--- src/rtl/sm4_pkg.sv ---
// -----------------------------------------------------------------------------
// sm4_pkg
// Shared constants and types for the SM4 stream scheduler.
//   SM4_MODE_*  : encodings of the core's i_mode input
//   ST_*        : scheduler FSM state encodings
//   sm4_entry_t : one output FIFO entry (result block tagged with its mode)
//   sm4_mode_of : maps a request's decrypt flag to the core mode encoding
// -----------------------------------------------------------------------------
package sm4_pkg;

    localparam int SM4_BLK_W = 128;

    localparam logic [1:0] SM4_MODE_IDLE = 2'b00;
    localparam logic [1:0] SM4_MODE_ENC  = 2'b01;
    localparam logic [1:0] SM4_MODE_DEC  = 2'b10;

    localparam logic [2:0] ST_NOKEY  = 3'd0;
    localparam logic [2:0] ST_KPULSE = 3'd1;
    localparam logic [2:0] ST_KWAIT  = 3'd2;
    localparam logic [2:0] ST_RUN    = 3'd3;
    localparam logic [2:0] ST_DRAIN  = 3'd4;

    typedef struct packed {
        logic                 dec;
        logic [SM4_BLK_W-1:0] data;
    } sm4_entry_t;

    function automatic logic [1:0] sm4_mode_of(input logic dec);
        return dec ? SM4_MODE_DEC : SM4_MODE_ENC;
    endfunction

endpackage

--- src/rtl/sm4_out_fifo.sv ---
// -----------------------------------------------------------------------------
// sm4_out_fifo
// Synchronous first-word-fall-through FIFO holding core results and their mode.
// Ports:
//   i_clk, i_rst : clock, asynchronous active-high reset
//   i_push       : write request (i_wdata)
//   i_pop        : read request; the head is always visible on o_rdata
//   o_empty      : no entries stored
//   o_count      : current occupancy
//   o_drop       : a push was refused because the FIFO was full
// -----------------------------------------------------------------------------
module sm4_out_fifo
    import sm4_pkg::*;
#(
    parameter int DEPTH = 8,
    parameter int CNT_W = $clog2(DEPTH + 1)
) (
    input  logic             i_clk,
    input  logic             i_rst,
    input  logic             i_push,
    input  sm4_entry_t       i_wdata,
    input  logic             i_pop,
    output sm4_entry_t       o_rdata,
    output logic             o_empty,
    output logic [CNT_W-1:0] o_count,
    output logic             o_drop
);

    localparam int                PTR_W    = (DEPTH > 1) ? $clog2(DEPTH) : 1;
    localparam logic [PTR_W-1:0]  PTR_LAST = PTR_W'(DEPTH - 1);
    localparam logic [CNT_W-1:0]  CNT_FULL = CNT_W'(DEPTH);

    sm4_entry_t       r_mem [DEPTH];
    logic [PTR_W-1:0] r_wr_ptr;
    logic [PTR_W-1:0] r_rd_ptr;
    logic [CNT_W-1:0] r_count;

    logic w_full;
    logic w_pop;
    logic w_push;

    assign w_full  = (r_count == CNT_FULL);
    assign o_empty = (r_count == '0);
    assign o_count = r_count;
    assign o_rdata = r_mem[r_rd_ptr];

    // A full FIFO can still take a write when the head leaves in the same cycle.
    assign w_pop  = i_pop & ~o_empty;
    assign w_push = i_push & (~w_full | w_pop);
    assign o_drop = i_push & w_full & ~w_pop;

    // NOTE: the storage array has no reset; only pointers and count need one,
    // and leaving it out keeps the array mappable to plain RAM/flops without
    // a reset tree. Stale contents are never visible while o_empty is high.
    always_ff @(posedge i_clk) begin
        if (w_push) begin
            r_mem[r_wr_ptr] <= i_wdata;
        end
    end

    // NOTE: sequential state uses non-blocking assignments only, so every
    // register samples the pre-edge values of the others regardless of
    // process order.
    always_ff @(posedge i_clk or posedge i_rst) begin
        if (i_rst) begin
            r_wr_ptr <= '0;
            r_rd_ptr <= '0;
            r_count  <= '0;
        end else begin
            if (w_push) begin
                r_wr_ptr <= (r_wr_ptr == PTR_LAST) ? '0 : r_wr_ptr + 1'b1;
            end
            if (w_pop) begin
                r_rd_ptr <= (r_rd_ptr == PTR_LAST) ? '0 : r_rd_ptr + 1'b1;
            end
            case ({w_push, w_pop})
                2'b10:   r_count <= r_count + 1'b1;
                2'b01:   r_count <= r_count - 1'b1;
                default: r_count <= r_count;
            endcase
        end
    end

endmodule

--- src/rtl/sm4_stream_sched.sv ---
// -----------------------------------------------------------------------------
// sm4_stream_sched
// Scheduler in front of a pipelined SM4 enc/dec core. Loads keys into the
// core, keeps the core mode stable while blocks are in flight, issues blocks
// under a credit limit and buffers results so downstream may stall.
// Ports:
//   i_clk, i_rst                 : clock, asynchronous active-high reset
//   i_key/i_key_valid/o_key_ready: key load request
//   s_req_*                      : block request (data + decrypt flag)
//   m_valid/m_ready/m_data/m_dec : result stream (FIFO head)
//   o_core_key/o_core_key_valid  : key and one-cycle load pulse to the core
//   o_core_mode                  : core mode (00 idle, 01 enc, 10 dec)
//   o_core_data/o_core_valid     : block issue to the core
//   i_core_ready/data/valid      : core ready and result
//   o_busy                       : blocks in flight or not settled in RUN
//   o_err                        : sticky key timeout / unexpected result
// -----------------------------------------------------------------------------
module sm4_stream_sched
    import sm4_pkg::*;
#(
    parameter int FIFO_DEPTH  = 8,
    parameter int CNT_W       = $clog2(FIFO_DEPTH + 1),
    parameter int KEY_TIMEOUT = 1024
) (
    input  logic         i_clk,
    input  logic         i_rst,
    input  logic [127:0] i_key,
    input  logic         i_key_valid,
    output logic         o_key_ready,
    input  logic         s_req_valid,
    output logic         s_req_ready,
    input  logic         s_req_dec,
    input  logic [127:0] s_req_data,
    output logic         m_valid,
    input  logic         m_ready,
    output logic [127:0] m_data,
    output logic         m_dec,
    output logic [127:0] o_core_key,
    output logic         o_core_key_valid,
    output logic [1:0]   o_core_mode,
    output logic [127:0] o_core_data,
    output logic         o_core_valid,
    input  logic         i_core_ready,
    input  logic [127:0] i_core_data,
    input  logic         i_core_valid,
    output logic         o_busy,
    output logic         o_err
);

    localparam int               TMR_W      = $clog2(KEY_TIMEOUT + 1);
    localparam logic [TMR_W-1:0] TMR_LAST   = TMR_W'(KEY_TIMEOUT - 1);
    localparam logic [CNT_W:0]   CREDIT_MAX = (CNT_W + 1)'(FIFO_DEPTH);

    logic [2:0]       r_state;
    logic [127:0]     r_core_key;
    logic             r_core_key_valid;
    logic [127:0]     r_key_buf;
    logic             r_key_pend;
    logic [1:0]       r_core_mode;
    logic             r_mode_dec;
    logic [127:0]     r_core_data;
    logic             r_core_valid;
    logic [CNT_W-1:0] r_inflight;
    logic [TMR_W-1:0] r_timer;
    logic             r_err;

    logic             w_key_acc;
    logic [1:0]       w_req_mode;
    logic             w_credit_ok;
    logic             w_issue;
    logic             w_drained;
    logic             w_kwait_done;
    logic             w_key_timeout;
    logic             w_spurious;
    sm4_entry_t       w_fifo_wdata;
    sm4_entry_t       w_fifo_rdata;
    logic             w_fifo_empty;
    logic [CNT_W-1:0] w_fifo_count;
    logic             w_fifo_drop;

    // ---------------------------------------------------------------- handshakes
    assign o_key_ready = (r_state == ST_NOKEY) || (r_state == ST_RUN);
    assign w_key_acc   = i_key_valid & o_key_ready;
    assign w_req_mode  = sm4_mode_of(s_req_dec);

    // Blocks in flight plus results waiting must fit in the FIFO, so a result
    // from the core (which cannot be stalled) always finds a free entry.
    assign w_credit_ok = ({1'b0, r_inflight} + {1'b0, w_fifo_count}) < CREDIT_MAX;

    // A key accepted this cycle takes priority over a block request.
    assign s_req_ready = (r_state == ST_RUN) & i_core_ready & (w_req_mode == r_core_mode)
                       & w_credit_ok & ~w_key_acc;
    assign w_issue     = s_req_valid & s_req_ready;

    // The mode may only move once nothing is in the core or in the issue register.
    assign w_drained   = (r_inflight == '0) & ~r_core_valid;

    // i_core_ready may still reflect the previous key right after the pulse,
    // so the first KWAIT cycle (timer == 0) never completes the wait.
    assign w_kwait_done  = (r_timer != '0) & i_core_ready;
    assign w_key_timeout = (r_state == ST_KWAIT) & ~w_kwait_done & (r_timer == TMR_LAST);
    assign w_spurious    = i_core_valid & (r_inflight == '0);

    // ---------------------------------------------------------------- FSM + key
    always_ff @(posedge i_clk or posedge i_rst) begin
        if (i_rst) begin
            r_state          <= ST_NOKEY;
            r_core_key       <= '0;
            r_core_key_valid <= 1'b0;
            r_key_buf        <= '0;
            r_key_pend       <= 1'b0;
            r_core_mode      <= SM4_MODE_IDLE;
            r_mode_dec       <= 1'b0;
            r_timer          <= '0;
        end else begin
            r_core_key_valid <= 1'b0;
            case (r_state)
                ST_NOKEY: begin
                    if (w_key_acc) begin
                        r_core_key       <= i_key;
                        r_core_key_valid <= 1'b1;
                        r_state          <= ST_KPULSE;
                    end
                end
                ST_KPULSE: begin
                    r_timer <= '0;
                    r_state <= ST_KWAIT;
                end
                ST_KWAIT: begin
                    if (w_kwait_done) begin
                        r_core_mode <= sm4_mode_of(r_mode_dec);
                        r_state     <= ST_RUN;
                    end else if (w_key_timeout) begin
                        r_state <= ST_NOKEY;
                    end else begin
                        r_timer <= r_timer + 1'b1;
                    end
                end
                ST_RUN: begin
                    if (w_key_acc) begin
                        // Hold the new key aside; the core keeps the old one
                        // until every block issued under it has returned.
                        r_key_buf  <= i_key;
                        r_key_pend <= 1'b1;
                        r_state    <= ST_DRAIN;
                    end else if (s_req_valid && (w_req_mode != r_core_mode)) begin
                        r_mode_dec <= s_req_dec;
                        r_state    <= ST_DRAIN;
                    end
                end
                ST_DRAIN: begin
                    if (w_drained) begin
                        if (r_key_pend) begin
                            r_core_key       <= r_key_buf;
                            r_core_key_valid <= 1'b1;
                            r_key_pend       <= 1'b0;
                            r_core_mode      <= SM4_MODE_IDLE;
                            r_state          <= ST_KPULSE;
                        end else begin
                            r_core_mode <= sm4_mode_of(r_mode_dec);
                            r_state     <= ST_RUN;
                        end
                    end
                end
                default: r_state <= ST_NOKEY;
            endcase
        end
    end

    // ---------------------------------------------------------------- issue path
    always_ff @(posedge i_clk or posedge i_rst) begin
        if (i_rst) begin
            r_core_valid <= 1'b0;
            r_core_data  <= '0;
        end else begin
            r_core_valid <= w_issue;
            if (w_issue) begin
                r_core_data <= s_req_data;
            end
        end
    end

    // Blocks between acceptance and their result leaving the core.
    always_ff @(posedge i_clk or posedge i_rst) begin
        if (i_rst) begin
            r_inflight <= '0;
        end else begin
            case ({w_issue, i_core_valid})
                2'b10:   r_inflight <= r_inflight + 1'b1;
                2'b01:   r_inflight <= (r_inflight != '0) ? r_inflight - 1'b1 : r_inflight;
                default: r_inflight <= r_inflight;
            endcase
        end
    end

    always_ff @(posedge i_clk or posedge i_rst) begin
        if (i_rst) begin
            r_err <= 1'b0;
        end else if (w_key_timeout || w_spurious || w_fifo_drop) begin
            r_err <= 1'b1;
        end
    end

    // ---------------------------------------------------------------- results
    // The mode is frozen while blocks are in flight, so the live mode is the
    // mode each returning block was processed with.
    assign w_fifo_wdata.dec  = (r_core_mode == SM4_MODE_DEC);
    assign w_fifo_wdata.data = i_core_data;

    sm4_out_fifo #(
        .DEPTH (FIFO_DEPTH),
        .CNT_W (CNT_W)
    ) u_out_fifo (
        .i_clk   (i_clk),
        .i_rst   (i_rst),
        .i_push  (i_core_valid),
        .i_wdata (w_fifo_wdata),
        .i_pop   (m_valid & m_ready),
        .o_rdata (w_fifo_rdata),
        .o_empty (w_fifo_empty),
        .o_count (w_fifo_count),
        .o_drop  (w_fifo_drop)
    );

    assign m_valid = ~w_fifo_empty;
    // Gated so the result bus reads zero rather than stale storage when empty.
    assign m_data  = m_valid ? w_fifo_rdata.data : '0;
    assign m_dec   = m_valid & w_fifo_rdata.dec;

    // ---------------------------------------------------------------- outputs
    assign o_core_key       = r_core_key;
    assign o_core_key_valid = r_core_key_valid;
    assign o_core_mode      = r_core_mode;
    assign o_core_data      = r_core_data;
    assign o_core_valid     = r_core_valid;
    assign o_err            = r_err;
    // NOKEY is idle (nothing to finish), so it does not count as busy.
    assign o_busy = (r_inflight != '0) || ((r_state != ST_RUN) && (r_state != ST_NOKEY));

endmodule
--- config.mk ---
export PLATFORM = ihp-sg13g2
export DESIGN_NAME = sm4_stream_sched
export DESIGN_NICKNAME = d
export VERILOG_FILES = /design/src/rtl/sm4_pkg.sv /design/src/rtl/sm4_out_fifo.sv /design/src/rtl/sm4_stream_sched.sv
export SDC_FILE = /design/constraint.sdc
export NUM_CORES = 2
export LEC_CHECK = 0
export ABC_AREA = 1
export ABC_CLOCK_PERIOD_IN_PS = 9920
export BUFFER_PORTS_ARGS = -buffer_cell sg13g2_buf_4
export CORE_MARGIN = 24
export CORE_UTILIZATION = 45
export CTS_BUF_LIST = sg13g2_buf_4
export DETAILED_ROUTE_END_ITERATION = 12
export PLACE_DENSITY = 0.67
export SLEW_MARGIN = 20
export SYNTH_ARGS = -nofsm -noshare
export SYNTH_HDL_FRONTEND = slang
export SYNTH_SLANG_ARGS = --single-unit
--- constraint.sdc ---
create_clock -name i_clk -period 9.92 [get_ports i_clk]
set_input_delay 0 -clock i_clk [delete_from_list [all_inputs] [get_ports i_clk]]
set_output_delay 0 -clock i_clk [all_outputs]
set_load 0.05 [all_outputs]
==> Word level (Yosys, flattened, before mapping) <==
Memory sizes are Yosys's and may differ from the RTL's.
Index checks and enable logic that the tools add are counted.
{ "word_totals": {"n_memories": 1, "output_inout_bits": 394, "ram_bits": 1032, "regBits": 419, "wordCells": 137} }
{ "memory_table": {"columns": ["memory", "words", "word_bits", "rd", "rd_ports_with_merged_regs", "write_ports", "line_no", "rtl"], "rows": [
  ["u_out_fifo.r_mem", 8, 129, 1, 0, 1, "sm4_out_fifo.sv:33", "sm4_entry_t r_mem [DEPTH];"]
]} }
{ "classes": {"bitwise_logic": 24, "reduce_logical": 26, "n_eq_ne": 26, "muxes": 36, "n_addsub": 8, "order_cmp": 1} }
{ "ops": {"columns": ["op", "n"], "rows": [
  ["2-to-1 mux 128 bit", 4],
  ["case mux 128 bit (2 select lines)", 1],
  ["2-to-1 mux 3 bit", 8],
  ["2-to-1 mux 11 bit", 2],
  ["case mux 11 bit (2 select lines)", 1],
  ["AND 1 bit", 17],
  ["!= test 2 bit (second input constant)", 8],
  ["case mux 4 bit (2 select lines)", 2],
  ["case mux 3 bit (5 select lines)", 1],
  ["2-to-1 mux 2 bit", 6],
  ["AND reduction 3 bit", 4],
  ["nonzero test 2 bit", 6],
  ["adder 11 x 1 -> 11 bit (second input constant)", 1],
  ["== test 11 x 10 -> 1 bit (second input constant)", 1],
  ["nonzero test 11 bit", 1],
  ["== test 3 bit (second input constant)", 3],
  ["adder 4 x 1 -> 4 bit (second input constant)", 2],
  ["logical NOT 4 bit", 2],
  ["AND reduction 4 bit", 2],
  ["subtractor 4 x 1 -> 4 bit (second input constant)", 2],
  ["2-to-1 mux 1 bit", 7],
  ["adder 3 x 1 -> 3 bit (second input constant)", 2],
  ["== test 2 bit (second input constant)", 3],
  ["== test 3 x 2 -> 1 bit (second input constant)", 2],
  ["other kinds (20)", 33]
]} }

==> Longest topological paths before layout <==
{ "depth": {"ltp_word": 9, "depth_mapped": 15} }

==> By module <==
Synthesis repeated with hierarchy kept, for this count alone.
{ "unflattened": {"hier_cells": 6693, "area_unflattened_um2": 120779.8} }
{ "modules_own_cells": {"columns": ["module", "cells_per_inst", "area_each_um2", "seq_area_each_um2", "instances"], "rows": [
  ["sm4_out_fifo", 4850, 87746.8, 51046.3, 1],
  ["sm4_stream_sched", 1843, 33033.0, 20036.4, 1]
]} }

==> Worst setup path before layout <==
OpenSTA, ideal clock, no wires.
{ "synth_timing": {"path_kind": "register -> register", "from": "register r_core_mode[0] (netlist: o_core_mode[0])", "to": "register r_core_data[0] (netlist: o_core_data[0])", "n_path_buf": 3, "arrival_ns": 1.561, "stages_incl_launch_ff": 10, "setup_slack_ns": 8.238, "path_cell_list": "dfrbpq_1 nand3_1 nand2_1 nand2_1 nor2_1 nand2_1 buf_4 buf_2 buf_2 mux2_1"} }
{ "synth_via": {"elab_chain_cells": 5} }
{ "synth_lines": {"columns": ["item", "line_no", "rtl"], "rows": [
  ["start, declared", "sm4_stream_sched.sv:59", "logic [1:0] r_core_mode;"],
  ["start signal, assigned", "sm4_stream_sched.sv:131", "r_core_mode <= sm4_mode_of(r_mode_dec);"],
  ["start signal, assigned", "sm4_stream_sched.sv:160", "r_core_mode <= sm4_mode_of(r_mode_dec);"],
  ["== test 2 bit", "sm4_stream_sched.sv:91", "assign s_req_ready = (r_state == ST_RUN) & i_core_ready & (w_req_mode == r_core_mode)"],
  ["AND 1 bit", "sm4_stream_sched.sv:91", null],
  ["AND 1 bit (2 in a row)", "sm4_stream_sched.sv:92", "& w_credit_ok & ~w_key_acc;"],
  ["named net s_req_ready", "sm4_stream_sched.sv:31", "output logic s_req_ready,"],
  ["AND 1 bit", "sm4_stream_sched.sv:93", "assign w_issue = s_req_valid & s_req_ready;"],
  ["end signal, assigned", "sm4_stream_sched.sv:178", "r_core_data <= s_req_data;"],
  ["end, declared", "sm4_stream_sched.sv:61", "logic [127:0] r_core_data;"]
]} }
The timed path passes the listed nets, and every way through them passes these cells.
A chain may end at the register's enable or synchronous reset.

==> Final worst setup path <==
{ "layout_timing": {"from": "register u_out_fifo.r_rd_ptr[0]", "to": "output port m_data[70]"} }
{ "layout_via": {"elab_chain_cells": 2} }
{ "layout_lines": {"columns": ["item", "line_no", "rtl"], "rows": [
  ["start, declared", "sm4_out_fifo.sv:35", "logic [PTR_W-1:0] r_rd_ptr;"],
  ["start signal, assigned", "sm4_out_fifo.sv:74", "r_rd_ptr <= (r_rd_ptr == PTR_LAST) ? '0 : r_rd_ptr + 1'b1;"],
  ["memory (8 x 129 bit)", null, null],
  ["2-to-1 mux 128 bit", "sm4_stream_sched.sv:227", "assign m_data = m_valid ? w_fifo_rdata.data : '0;"],
  ["end, declared", "sm4_stream_sched.sv:36", "output logic [127:0] m_data,"]
]} }
Every way passes these cells.

==> summary.md <==
| Metric | Value |
|---|---|
| Tmin final | `3.234 ns` |
| Setup violators final | `0` |
| Grt total ovfl | `0` |
| CP required | `9.92 ns` |
| FILL cells | `approximately 13k` |
| Initial antenna violation count | `3` |
| Dpl hpwl | `222.8 mm` |
| Synth cell types | `33` |
| Tapcell Cnt | `0` |
| Placement Rows | `135` |
| Post-DRT Antenna Nets | `0` |
| Pwr/cell area | `between 100 and 150 mW/mm^2` |
| WL/cell | `30.30 um` |
| Register bit total from synthesis | `about 1.5k` |
| Area of the multi-input gates | `0.04129 mm^2` |
| CTS buffer count | `between 300 and 400` |
| Final Cell Area | `0.1580 mm^2` |
| Max Slew Vio Count | `0` |
| Worst-Skew Late Latency | `0.70 ns` |
| H-tree Lvls | `6` |
| CTS root buffer | `buf_4` |
| Syn-to-layout area delta | `32.47%` |
| Leakage Power | `between 7000 and 8000 nW` |
| Worst Setup End Kind | `output port` |
| Min Hold Slack | `around 0.12 ns` |
| PortBufs | `between 700 and 800` |
| Die height | `around 560 um` |
| Post-Syn Area | `0.1192 mm^2` |
| Buffers & Inverters on Critical Path | `8` |
| Clock-pin transition on the worst setup and hold timing paths | `0.05 ns` |
| Via count | `59.82k` |
| Gp weighted congestion | `0.7139` |
| Length of the first detailed-routing pass in iterations | `5` |
| Vias per cell | `around 5.8` |
| Crit path launch type | `flop` |
| Clock sinks | `approximately 1.5k` |
| Nets | `10.55k` |
| Post-Synthesis Cells | `6,932` |
| Fmax | `309.2 MHz` |
| Initial Util | `between 40% and 50%` |
| Crit share post-route | `32.60%` |
| Clock Skew | `roughly 0.032 ns` |
| Final core occ | `approximately 60%` |
| Top FF cell, synth | `dfrbpq_1` |
| Post-DP Area | `0.1387 mm^2` |
| Yosys warning total | `1` |
| Crit Path Max Fanout | `8` |
| # DRC | `0` |
| RSZ-0062 raised after global routing | `no` |
| 1st-iter DRT viols | `roughly 4k` |
| CTS tree | `done` |
| First-pass GRT wire length | `459.0 mm` |
| Final Hold Fails | `0` |
| Total Wirelength | `312.0 mm` |
| Ratio of cells with drive above 1 in the final layout | `around 11%` |
| Max-cap viol count | `0` |
| WS Path Type | `reg -> out` |
| Worst slew pin tran | `about 0.54 ns` |
| VDD IR max | `around 4000 uV` |
| Largest net degree at the start of global routing | `17` |
| Data arrival time of the worst path | `3.23 ns` |
| FF/Latch Area | `0.07108 mm^2` |
| Average size of a mapped cell | `between 15 and 20 um^2` |
| Crit-path most repeated cell | `buf_1` |
| Vias in the first global route | `60.76k` |
| CP delay by family, top | `buffers and inverters` |
| Final setup TNS | `0 ns` |
| Die width | `562.8 um` |
| Pins over their fanout limit | `1` |
| Hold Path Class | `in -> reg` |
| Status | `complete, but fails checks` |
| Core Area | `about 0.26 mm^2` |
| CTS max path bufs | `4` |
| Slowest stage delay, CP | `0.26 ns` |
| Die Area | `0.3167 mm^2` |
| GRT Overall Usage | `12.15%` |
| Critical path's slowest cell | `buf_1` |
| I/O pins | `786` |
| Critical path cell sequence | `buf_1 > nor2_1 > buf_1 > buf_1 > buf_1 > buf_1 > buf_1 > buf_1 > nand2_1 > nand3_1 > and3_1 > buf_4` |
| Violated checks | `max-fanout violations` |
| Sequential area share after synthesis | `59.61%` |
| Rel. slew slack | `78.41%` |
| Antenna cells | `0` |
-- worst register-to-register path, delay by kind of cell, from the launching register on --
family | cells | stage delay, ns
buffers and inverters | 8 | 1.97
flip-flops | 1 | 0.24
multiplexers | 1 | 0.24
AND/OR/NAND/NOR | 5 | 0.32
-- stage by stage --
| stage | std cells | power [mW] | setup slack (ns) |
|---|---|---|---|
| CTS | 10290 | 22.98 | 6.523 |
| global placement | 8996 | 19.76 | 7.196 |
| global route | 10300 | 24.24 | 6.204 |
| detailed placement | 8996 | 19.92 | 7.122 |
| finish | 10300 | 23.10 | 6.686 |
| floorplan | 7963 | 17.16 | 2.667 |
-- routing by layer --
layer   wire length (um)  GRT usage (%)  up-vias
Metal1                 -              -    29920
Metal2            155400          28.43    28100
Metal3            142000          20.19     1727
Metal4             13730         0.6811       67
Metal5               868        0.06870        -
-- path summary, 6_finish.rpt --
check                                          from                        to  slack [ns]  depth (start not counted)
min reg2reg                u_out_fifo.r_mem[4][106]  u_out_fifo.r_mem[4][106]        0.29                          2
max reg2reg                              r_state[2]           o_core_data[63]        7.05                         14
min in group asynchronous                     i_rst            o_core_data[7]        0.23                          4
max                          u_out_fifo.r_rd_ptr[0]                m_data[70]        6.69                         12
min                                    i_core_ready                r_timer[0]        0.12                          5
max in group asynchronous                     i_rst             r_key_buf[31]        8.04                         10
-- synth_stat cells (11+ instances only) --
cell type  number  area, um^2
and3_1        129        1638
buf_4          39       566.1
dfrbpq_1     1451       71080
inv_1         297        1617
nor2_1        291        2112
buf_8          30       707.6
nand2_1      1263        9166
a22oi_1       188        2040
o21ai_1      1170       10610
xnor2_1        11       159.7
nand3_1       533        4835
mux2_1        134        2431
a21oi_1       352        3193
buf_2         204        1851
nand2b_1      516        4681
buf_1         283        2054
-- layout make-up --
class	count	share of cell area [%]
Timing Repair Buffer	2411	19.40
Clock buffer	345	3.170
Inverter	300	1.042
Clock inverter	135	0.5146
Multi-Input combinational cell	4623	26.14
Tie cell	1032	4.741
Sequential cell	1451	45.00
-- power by group --
group / internal [mW] / switching (mW)
combinational: 3.08 / 5.11
clock: 1.33 / 1.53
sequential: 11.2 / 0.832
-- sequential cells by signal, summed over array words and instances, names as in the netlist, 2 cells and up --
register             cells
o_core_key             128
u_out_fifo.r_rd_ptr      3
u_out_fifo.o_count       4
r_state                  3
u_out_fifo.r_mem      1032
r_timer                 11
o_core_mode              2
o_core_data            128
r_inflight               4
r_key_buf              128
u_out_fifo.r_wr_ptr      3
-- layout by cell type (no fill, tap or decap) --
cell type      instances
dfrbpq_1            1451
buf_4               1130
xor2_1                 2
tiehi               1032
o21ai_1             1170
a22oi_1              188
nor2b_1                5
or2_1                  1
mux2_1               134
nor4_1                 3
nor2_1               291
a21o_1                 2
inv_1                395
a21oi_1              352
nand2_2                6
dlygate4sd3_1        821
inv_2                 35
nand3b_1               3
nand2b_1             516
nor2b_2                3
nor2_2                 2
nand4_1                3
and3_1               129
nor3_1                 3
nor3_2                 2
buf_1                805
inv_4                  5
nand2_1             1263
xnor2_1               11
nand3_1              533
a221oi_1               1
-- kinds of logic (layout without fill, tap and decap cells) --
logic type / Yosys count / in the layout / share of synthesized area [%]
xor+xnor: 13 / 13 / 0.1582
simple gates: 2763 / 2763 / 19.10
mux: 134 / 134 / 2.039
flops: 1451 / 1451 / 59.61
other cells: 1 / 1032 / 0.006086
buf+inv: 857 / 3191 / 5.761
compound gates: 1713 / 1713 / 13.32
-- timing repair --
action                                  CTS  global route
hold buffers                            815             6
endpoints found under the hold margin  1535            27
setup endpoints to repair                 0             0
setup buffers                             0             0
resized for setup                         0             0
Note: power is estimated with default switching activity, not from simulation.
